### src/rtl/fios_res_collector_if.sv
// Result-word stream bundle for the FIOS collector: word input from the
// multiplier and the valid/ready replay toward the consumer.
interface fios_res_collector_if #(
    parameter int W = 17
);
    logic [W-1:0] res_i;
    logic         res_valid_i;
    logic [W-1:0] res_o;
    logic         res_valid_o;
    logic         res_ready_i;
    logic         res_last_o;

    modport master (
        input  res_i, res_valid_i, res_ready_i,
        output res_o, res_valid_o, res_last_o
    );

    modport slave (
        output res_i, res_valid_i, res_ready_i,
        input  res_o, res_valid_o, res_last_o
    );
endinterface

### src/rtl/fios_res_collector.sv
// Captures the serial Montgomery result, computes T - p on the fly and
// replays the reduced value (T or T - p) over a valid/ready stream.
module fios_res_collector #(
    parameter int S = 8,
    parameter int W = 17
) (
    input  logic                   clock_i,
    input  logic                   reset_n_i,
    input  logic                   start_i,
    input  logic [S*W-1:0]         p_i,
    fios_res_collector_if.master   res,
    output logic                   busy_o,
    output logic                   overflow_o
);
    localparam int KW = (S > 1) ? $clog2(S) : 1;
    localparam logic [KW-1:0] K_LAST = KW'(S - 1);

    typedef enum logic [1:0] {IDLE, COLLECT, OUTPUT} state_t;

    state_t        state_q, state_d;
    logic [KW-1:0] k_q;
    logic [KW-1:0] k_nxt;
    logic          borrow_q;
    logic          sel_d_q;

    logic [W-1:0]  t_mem [S];
    logic [W-1:0]  d_mem [S];

    logic [W-1:0]  p_word;
    logic [W-1:0]  diff;
    logic          b_out;
    logic [W-1:0]  w0_t, w0_d;
    logic          col_fire, out_fire;

    assign p_word = p_i[k_q*W +: W];
    assign {b_out, diff} = {1'b0, res.res_i} - {1'b0, p_word} - {{W{1'b0}}, borrow_q};

    assign col_fire = (state_q == COLLECT) && res.res_valid_i && !start_i;
    assign out_fire = (state_q == OUTPUT) && res.res_valid_o && res.res_ready_i;
    assign k_nxt    = k_q + 1'b1;

    // With a single word, word 0 is the one arriving right now, not yet stored.
    assign w0_t = (S == 1) ? res.res_i : t_mem[0];
    assign w0_d = (S == 1) ? diff      : d_mem[0];

    assign busy_o = (state_q != IDLE);

    always_ff @(posedge clock_i or negedge reset_n_i) begin
        if (!reset_n_i) state_q <= IDLE;
        else            state_q <= state_d;
    end

    always_comb begin
        state_d = state_q;
        if (start_i) begin
            state_d = COLLECT;
        end else begin
            case (state_q)
                COLLECT: if (col_fire && k_q == K_LAST) state_d = OUTPUT;
                OUTPUT:  if (out_fire && k_q == K_LAST) state_d = IDLE;
                default: state_d = state_q;
            endcase
        end
    end

    // Word storage carries no reset; only control state is cleared.
    always_ff @(posedge clock_i) begin
        if (col_fire) begin
            t_mem[k_q] <= res.res_i;
            d_mem[k_q] <= diff;
        end
    end

    always_ff @(posedge clock_i or negedge reset_n_i) begin
        if (!reset_n_i) begin
            k_q             <= '0;
            borrow_q        <= 1'b0;
            sel_d_q         <= 1'b0;
            res.res_o       <= '0;
            res.res_valid_o <= 1'b0;
            res.res_last_o  <= 1'b0;
            overflow_o      <= 1'b0;
        end else if (start_i) begin
            k_q             <= '0;
            borrow_q        <= 1'b0;
            sel_d_q         <= 1'b0;
            res.res_o       <= '0;
            res.res_valid_o <= 1'b0;
            res.res_last_o  <= 1'b0;
            overflow_o      <= 1'b0;
        end else begin
            // No backpressure to the multiplier: words outside COLLECT are lost.
            if (res.res_valid_i && state_q != COLLECT) overflow_o <= 1'b1;
            case (state_q)
                COLLECT: begin
                    if (col_fire) begin
                        borrow_q <= b_out;
                        if (k_q == K_LAST) begin
                            k_q             <= '0;
                            sel_d_q         <= ~b_out;
                            res.res_o       <= b_out ? w0_t : w0_d;
                            res.res_valid_o <= 1'b1;
                            res.res_last_o  <= (S == 1);
                        end else begin
                            k_q <= k_nxt;
                        end
                    end
                end
                OUTPUT: begin
                    if (out_fire) begin
                        if (k_q == K_LAST) begin
                            k_q             <= '0;
                            res.res_o       <= '0;
                            res.res_valid_o <= 1'b0;
                            res.res_last_o  <= 1'b0;
                        end else begin
                            k_q            <= k_nxt;
                            res.res_o      <= sel_d_q ? d_mem[k_nxt] : t_mem[k_nxt];
                            res.res_last_o <= (k_nxt == K_LAST);
                        end
                    end
                end
                default: ;
            endcase
        end
    end
endmodule
### src/flat_wrapper.sv
// flat-port wrapper written by rule: the top's interface ports become plain ports
module fios_res_collector_flat 
#(
    parameter int S = 8,
    parameter int W = 17
)
  (clock_i, reset_n_i, start_i, p_i, busy_o, overflow_o, res_res_i, res_res_valid_i, res_res_ready_i, res_res_o, res_res_valid_o, res_res_last_o);
  fios_res_collector_if #(.W(W)) res_i ();
  input  logic clock_i;
  input  logic reset_n_i;
  input  logic start_i;
  input  logic [S*W-1:0] p_i;
  output logic busy_o;
  output logic overflow_o;
  input wire logic [$bits(res_i.res_i)-1:0] res_res_i;
  input wire logic [$bits(res_i.res_valid_i)-1:0] res_res_valid_i;
  input wire logic [$bits(res_i.res_ready_i)-1:0] res_res_ready_i;
  output wire logic [$bits(res_i.res_o)-1:0] res_res_o;
  output wire logic [$bits(res_i.res_valid_o)-1:0] res_res_valid_o;
  output wire logic [$bits(res_i.res_last_o)-1:0] res_res_last_o;
  assign res_i.res_i = res_res_i;
  assign res_i.res_valid_i = res_res_valid_i;
  assign res_i.res_ready_i = res_res_ready_i;
  assign res_res_o = res_i.res_o;
  assign res_res_valid_o = res_i.res_valid_o;
  assign res_res_last_o = res_i.res_last_o;
  fios_res_collector #(.S(S), .W(W)) u_core (.clock_i(clock_i), .reset_n_i(reset_n_i), .start_i(start_i), .p_i(p_i), .res(res_i), .busy_o(busy_o), .overflow_o(overflow_o));
endmodule
### config.mk
export PLATFORM = ihp-sg13g2
export DESIGN_NAME = fios_res_collector_flat
export DESIGN_NICKNAME = d
export VERILOG_FILES = /design/src/rtl/fios_res_collector_if.sv /design/src/rtl/fios_res_collector.sv /design/src/flat_wrapper.sv
export SDC_FILE = /design/constraint.sdc
export NUM_CORES = 1
export LEC_CHECK = 0
export BUFFER_PORTS_ARGS = -buffer_cell sg13g2_buf_2
export CAP_MARGIN = 5
export CORE_MARGIN = 24
export CORE_UTILIZATION = 53
export DETAILED_ROUTE_END_ITERATION = 10
export PLACE_DENSITY_LB_ADDON = 0.1
export SLEW_MARGIN = 40
export SYNTH_ARGS = -nofsm -noshare
export SYNTH_HDL_FRONTEND = slang
export SYNTH_SLANG_ARGS = --single-unit
### constraint.sdc
create_clock -name clock_i -period 3.6 [get_ports clock_i]
set_clock_uncertainty 0.1 [all_clocks]
set_input_delay 0.36 -clock clock_i [delete_from_list [all_inputs] [get_ports clock_i]]
set_output_delay 0.36 -clock clock_i [all_outputs]
set_load 0.01 [all_outputs]
==> impl_metrics.tcl, run 1 <==
set metrics [dict create \
    status "finished, final reports clean" \
    netlist-cell-type-count 36 \
    grt_pass1_vias 12440 \
    routed-wl-metal4_um 1469 \
    via_per_inst 6.105 \
    firstDrtPassIters 4 \
    core_sq_um 52470 \
    leakage_nw 1370 \
    cts_tree "built" \
    use_metal2_pct 22.08 \
    path_class "flip-flop to flip-flop" \
    cts_sinks 298 \
    cap_violations 0 \
    overflow 0 \
    crit_path_cell_trace "buf_1 > buf_4 > buf_4 > mux4_1 > and2_1 > nor2_2 > nor2_1 > nor2_1 > a21o_1 > nand2_1 > o21ai_1 > and2_1 > a22oi_1 > nor3_1 > buf_2 > buf_1 > buf_1 > nand3b_1 > nand3_1" \
    vias 11831 \
    wirelength_um 59340 \
    cts_inserted_buffers 47 \
    path_buf_inv 6 \
    yosysWarnings 1 \
    use_metal4_pct 0.06064 \
    min_path_type "input port to flip-flop" \
    postRouteAntennaNets 0 \
    startpoint_type "flip-flop" \
    crit_path_start "u_core.k_q[1]" \
    fmax_mhz 306.7 \
    grt_max_degree 9 \
    metal3_usage_pct 17.69 \
    cp_top_family "buffers and inverters" \
    insertion_delay_ns 0.31 \
    h-tree-depth 3 \
    hold_buffers 0 \
    reg2reg_to "u_core.res.res_o[6]" \
    fin_setup_tns_ns 0 \
    cts_max_path_buffers 3 \
    gp_congestion 0.6187 \
    report.final.slew_viol_count 0 \
    diodes 0 \
    synth_area_sq_um 28410 \
    ys_seq_area_share_pct 51.39 \
    io_pins 179 \
    drc 0 \
    fin_total_pwr_w 0.01096 \
    drt_iter0_drc 556 \
    dp_hpwl_um 46640 \
    avgSynthCellArea_sq_um 20.20 \
    critical-path-slowest-cell "dfrbpq_1" \
    min_to "u_core.overflow_o" \
    hold_path.startpoint "start_i" \
    synthCells 1406 \
    drv_fanout 0 \
    finalNetCount 2095 \
    relSlewSlack_pct 77.12 \
    r2r_cells 19 \
    placed_cells 1886 \
    layout_common_cells "dfrbpq_1, tiehi, o21ai_1" \
    fill_cells 2509 \
    taps 0 \
    final_cells 1938 \
    p_per_area_nw_per_um2 321.4 \
    root_buffer "buf_8" \
    grt-busiest-layer "Metal2" \
    numPortBuffers 178 \
    slowest_delay_ns 0.28 \
    setup_violations 0 \
    ys_seq_elements 298 \
    fin_crit_sh_pct 90.58 \
    grt_pass1_wl_um 89290 \
    cpMostUsedCell "buf_1" \
    initial_utilization_pct 54.14 \
    fp.dieArea_sq_um 78130 \
    cp.depth 19 \
    worst_pin_slew_ns 0.5737 \
    peakVddDrop_v 0.007453 \
    wl_metal2_um 28340 \
    hold_violations 0 \
    drive_gt1_share_pct 12.95 \
    crit_path_max_fanout 8 \
    whs_path_depth 2 \
    worstPathRequired_ns 3.69 \
    antenna_found_initial 0 \
    layout_commonest_cell "dfrbpq_1" \
    core.rowCount 60 \
    timing.final.crit_period_ns 3.261 \
    area_delta_synth_final_pct 20.02 \
    fp.dieW_um 279.5 \
    end_kind "flip-flop" \
    r2r_slack_ns 0.34 \
    crit_arrival_ns 3.35 \
    track_usage_pct 9.864 \
    r2r-start "u_core.k_q[1]" \
    die_h_um 279.5 \
    rsz0062_at_grt "false" \
    metal3WireLength_um 29450 \
    wl_per_cell_um 30.62 \
    path_clk_slew_ns 0.03 \
]
[timing repair]
action | in CTS | in global routing
endpoints found under the setup margin | 0 | 23
resized for setup | 0 | 4
setup buffers | 0 | 2
[per-stage QoR]
stage	cell area [sq um]	hold WS, ns	util, %	setup slack (ns)
2_1_floorplan	30370	0.1604	-	1.118
3_3_place_gp	31990	0.1695	60.96	0.1148
3_5_place_dp	31990	0.1744	60.96	0.02694
4_1_cts	34060	0.08196	64.91	0.0007632
5_1_grt	34090	0.08224	64.98	0.01959
6_report	34090	0.1041	64.98	0.3391
[layout make-up]
type,instances,area [sq um],area share [%]
clock buffers,50,2072,6.077
inverters,18,105.2,0.3087
multi-input cells,962,12550,36.80
tie cells,272,1974,5.790
repair buffers,338,2798,8.206
flip-flops and latches,298,14600,42.82
[synthesized netlist by cell type]
library cell  number  share of area [%]
dfrbpq_1         298                 51
o21ai_1          232                7.4
nand2_1          214                5.5
mux2_1           115                7.3
buf_1            106                2.7
mux4_1            96                 13
nand3_1           43                1.4
nor2_1            43                1.1
a21oi_1           32                1.0
a22oi_1           26               0.99
xnor2_1           26                1.3
and2_1            23               0.73
nand2b_1          21               0.67
nand3b_1          20               0.89
inv_1             16               0.31
nor3_1            15               0.48
nor2b_1           13               0.42
buf_2              9               0.29
a221oi_1           7               0.36
or2_1              7               0.22
a21o_1             6               0.27
a21oi_2            6               0.31
xor2_1             6               0.31
buf_4              5               0.26
buf_8              4               0.33
buf_16             3               0.48
nor4_2             3               0.23
nand2_2            2              0.077
nor2_2             2              0.077
and4_1             1              0.051
inv_2              1              0.026
inv_4              1              0.038
mux2_2             1              0.070
nand4_1            1              0.038
nor4_1             1              0.038
tiehi              1              0.026
[sequential cells by signal (all words and copies together), names as in the netlist]
signal and flops:
u_core.t_mem 136, u_core.res.res_last_o 1, u_core.state_q 2, u_core.borrow_q 1, u_core.overflow_o 1, u_core.k_q 3
u_core.sel_d_q 1, u_core.d_mem 136, u_core.res.res_o 17
[layer usage]
metal	vias up	part of all wire, %
Metal5	-	0.13
Metal4	2	2.5
Metal3	254	50
Metal2	5430	48
Metal1	6145	-
[kinds of logic (layout without fill, tap and decap cells)]
kind of cell    Yosys count  after routing  synth area share [%]
flops                   298            298                 51.39
xor+xnor                 32             32                 1.635
mux                     212            212                 20.29
compound gates          309            309                 10.36
other cells               1            272               0.02555
simple gates            409            409                 11.87
buf+inv                 145            406                 4.433
[how the worst max path moves through the flow]
stage / to
after floorplan: u_core.d_mem[0][12]
after CTS: u_core.res.res_o[6]
after global placement: u_core.res.res_o[6]
after global routing: u_core.res.res_o[7]
final: u_core.res.res_o[6]
after detailed placement: u_core.res.res_o[6]
[power by group]
part	total, W	switching, W	internal [W]
logic	0.00200	0.00100	0.000996
registers	0.00615	0.000358	0.00580
clock network	0.00281	0.000974	0.00183
total	0.0110	0.00233	0.00862
[worst reg2reg max path: cells and delay by family, from the launching register on]
kind | cells | stage delay (ns)
buf+inv | 6 | 1.10
simple gates | 9 | 1.04
compound gates | 3 | 0.39
flops | 1 | 0.28
mux | 1 | 0.25
Power figures use the tool's default switching activity.
==> inputs of run 2 (changes only) <==
--- a/config.mk
+++ b/config.mk
@@ -5,12 +5,13 @@
 export SDC_FILE = /design/constraint.sdc
 export NUM_CORES = 1
 export LEC_CHECK = 0
-export BUFFER_PORTS_ARGS = -buffer_cell sg13g2_buf_2
+export BUFFER_PORTS_ARGS = -buffer_cell sg13g2_buf_1
 export CAP_MARGIN = 5
 export CORE_MARGIN = 24
 export CORE_UTILIZATION = 53
 export DETAILED_ROUTE_END_ITERATION = 10
 export PLACE_DENSITY_LB_ADDON = 0.1
+export SETUP_SLACK_MARGIN = 0.4
 export SLEW_MARGIN = 40
 export SYNTH_ARGS = -nofsm -noshare
 export SYNTH_HDL_FRONTEND = slang
==> constraint.sdc (replaced) <==
create_clock -name clock_i -period 3.6 [get_ports clock_i]
set_clock_uncertainty 0.1 [all_clocks]
set_input_delay 0.36 -clock clock_i [delete_from_list [all_inputs] [get_ports clock_i]]
set_output_delay 0.36 -clock clock_i [all_outputs]
set_load 0.05 [all_outputs]
==> impl_metrics.tcl, run 2 (synthesized netlist as in run 1, its figures left out) <==
set metrics [dict create \
    r2r-start "u_core.k_q[1]" \
    vias 11762 \
    comb_power_share_pct 18.4 \
    p_per_area_nw_per_um2 323.3 \
    h-tree-depth 3 \
    layout_common_cells "buf_1, dfrbpq_1, tiehi" \
    power.internal_w 0.008639 \
    report.final.slew_viol_count 0 \
    gp_congestion 0.6209 \
    path_class "flip-flop to flip-flop" \
    fp.dieW_um 279.5 \
    overflow 0 \
    via_per_inst 6.041 \
    insertion_delay_ns 0.31 \
    firstDrtPassIters 5 \
    area_delta_synth_final_pct 19.36 \
    fin_hold_ws_ns 0.1469 \
    status "finished, final reports clean" \
    postRouteAntennaNets 0 \
    layout_commonest_cell "buf_1" \
    track_usage_pct 9.777 \
    endpoint "u_core.borrow_q" \
    finalNetCount 2104 \
    wirelength_um 58240 \
    hold_violations 0 \
    fin_crit_sh_pct 82.20 \
    fin_setup_tns_ns 0 \
    cts_tree "built" \
    initial_utilization_pct 54.14 \
    finish.utilization_pct 64.62 \
    swShare_pct 21.19 \
    drt_iter0_drc 527 \
    numPortBuffers 178 \
    cts_sinks 298 \
    hold_buffers 0 \
    die_h_um 279.5 \
    io_pins 179 \
    worst_pin_slew_ns 0.7062 \
    seqPwrFrac_pct 56.1 \
    clkPwrFrac_pct 25.5 \
    peakVddDrop_v 0.01126 \
    wl_per_cell_um 29.91 \
    antenna_found_initial 0 \
    reg2reg_to "u_core.borrow_q" \
    timing.final.crit_period_ns 2.959 \
    startpoint_type "flip-flop" \
    crit_path_max_fanout 8 \
    taps 0 \
    drv_fanout 0 \
    cts_max_path_buffers 3 \
    crit_path_start "u_core.k_q[1]" \
    multi_input_area_sq_um 12550 \
    path_clk_slew_ns 0.03 \
    regArea_sq_um 14600 \
    cap_violations 0 \
    leakage_nw 1363 \
    setup_violations 0 \
    dp_hpwl_um 45940 \
    grt_pass1_vias 12486 \
    drc 0 \
    p_switching_w 0.002323 \
    diodes 0 \
    drive_gt1_share_pct 4.520 \
    r2r_cells 18 \
    grt_max_degree 9 \
    crit_arrival_ns 3.06 \
    core_sq_um 52470 \
    end_kind "flip-flop" \
    fill_cells 2561 \
    core.rowCount 60 \
    fmax_mhz 337.9 \
    relSlewSlack_pct 71.83 \
    root_buffer "buf_8" \
    worstPathRequired_ns 3.70 \
    reg_top3 "u_core.d_mem x136, u_core.t_mem x136, u_core.res.res_o x17" \
    fp.dieArea_sq_um 78130 \
    grt_pass1_wl_um 89120 \
    min_path_type "input port to flip-flop" \
    r2r_slack_ns 0.64 \
    cts_inserted_buffers 47 \
    rsz0062_at_grt "false" \
]
[run 2: changes by cell type in the layout (fill, tap and decap cells not counted)]
cell	before	now
buf_8	9	11
buf_4	2	4
nor2_2	3	2
nor2_1	42	43
nor3_2	0	1
buf_1	154	326
nor3_1	15	14
buf_2	182	15
[run 2: cell type report]
| cell class | count | share of cell area (%) |
|---|---|---|
| multi-input combinational | 962 | 37.01 |
| tie | 272 | 5.822 |
| inverter | 18 | 0.3104 |
| sequential | 298 | 43.05 |
| clock buffer | 50 | 6.111 |
| timing repair buffer | 347 | 7.689 |
[run 2: layer usage]
metal	routed length, um	vias to the layer above	GRT usage, %
Metal5	0	-	0
Metal4	1038	0	0.07167
Metal3	29280	168	17.79
Metal2	27920	5421	21.55
Metal1	-	6173	-
[run 2: critical path, stage by stage, from the launching register on]
cell	delay (ns)
dfrbpq_1	0.23
buf_1	0.20
mux2_1	0.20
mux2_1	0.13
a221oi_1	0.26
o21ai_1	0.13
a221oi_1	0.18
buf_2	0.13
nor4_2	0.05
a221oi_1	0.15
buf_2	0.14
nand3b_1	0.08
nand3_1	0.19
a22oi_1	0.14
nor3_2	0.07
buf_2	0.12
buf_2	0.13
mux2_1	0.12
and2_1	0.08
[run 2: power groups by stage]
stage / registers [W] / logic [W] / clock network, W
after CTS: 0.00615 / 0.00199 / 0.00282
after global routing: 0.00622 / 0.00224 / 0.00294
final: 0.00615 / 0.00202 / 0.00280
after detailed placement: 0.00619 / 0.00196 / 0
after global placement: 0.00616 / 0.00192 / 0
after floorplan: 0.00605 / 0.00157 / 0
[run 2: how the worst min path moves through the flow]
stage                     slack, ns                 end  cells past startpoint               start
after floorplan                0.16  u_core.d_mem[2][0]                      2  u_core.d_mem[2][0]
after global placement         0.17  u_core.d_mem[3][8]                      2  u_core.d_mem[3][8]
after detailed placement       0.17  u_core.d_mem[2][0]                      2  u_core.d_mem[2][0]
after CTS                      0.12   u_core.overflow_o                      3     res_res_valid_i
after global routing           0.13   u_core.overflow_o                      3     res_res_valid_i
final                          0.15   u_core.overflow_o                      3     res_res_valid_i
[run 2: stage by stage]
step / total power [W] / cell area [sq um] / std cells / worst slack [ns]
floorplan: 0.007614 / 30370 / 1677 / 1.118
global placement: 0.008077 / 31700 / 1888 / 0.2761
detailed placement: 0.008145 / 31700 / 1888 / 0.1582
CTS: 0.01097 / 33830 / 1942 / 0.4268
global route: 0.01140 / 33910 / 1947 / 0.3726
finish: 0.01096 / 33910 / 1947 / 0.6407
[run 2: repair_timing]
action,4_1_cts,5_1_grt
pin swaps,1,3
endpoints found under the setup margin,55,81
resized for setup,2,7
setup buffers,4,5
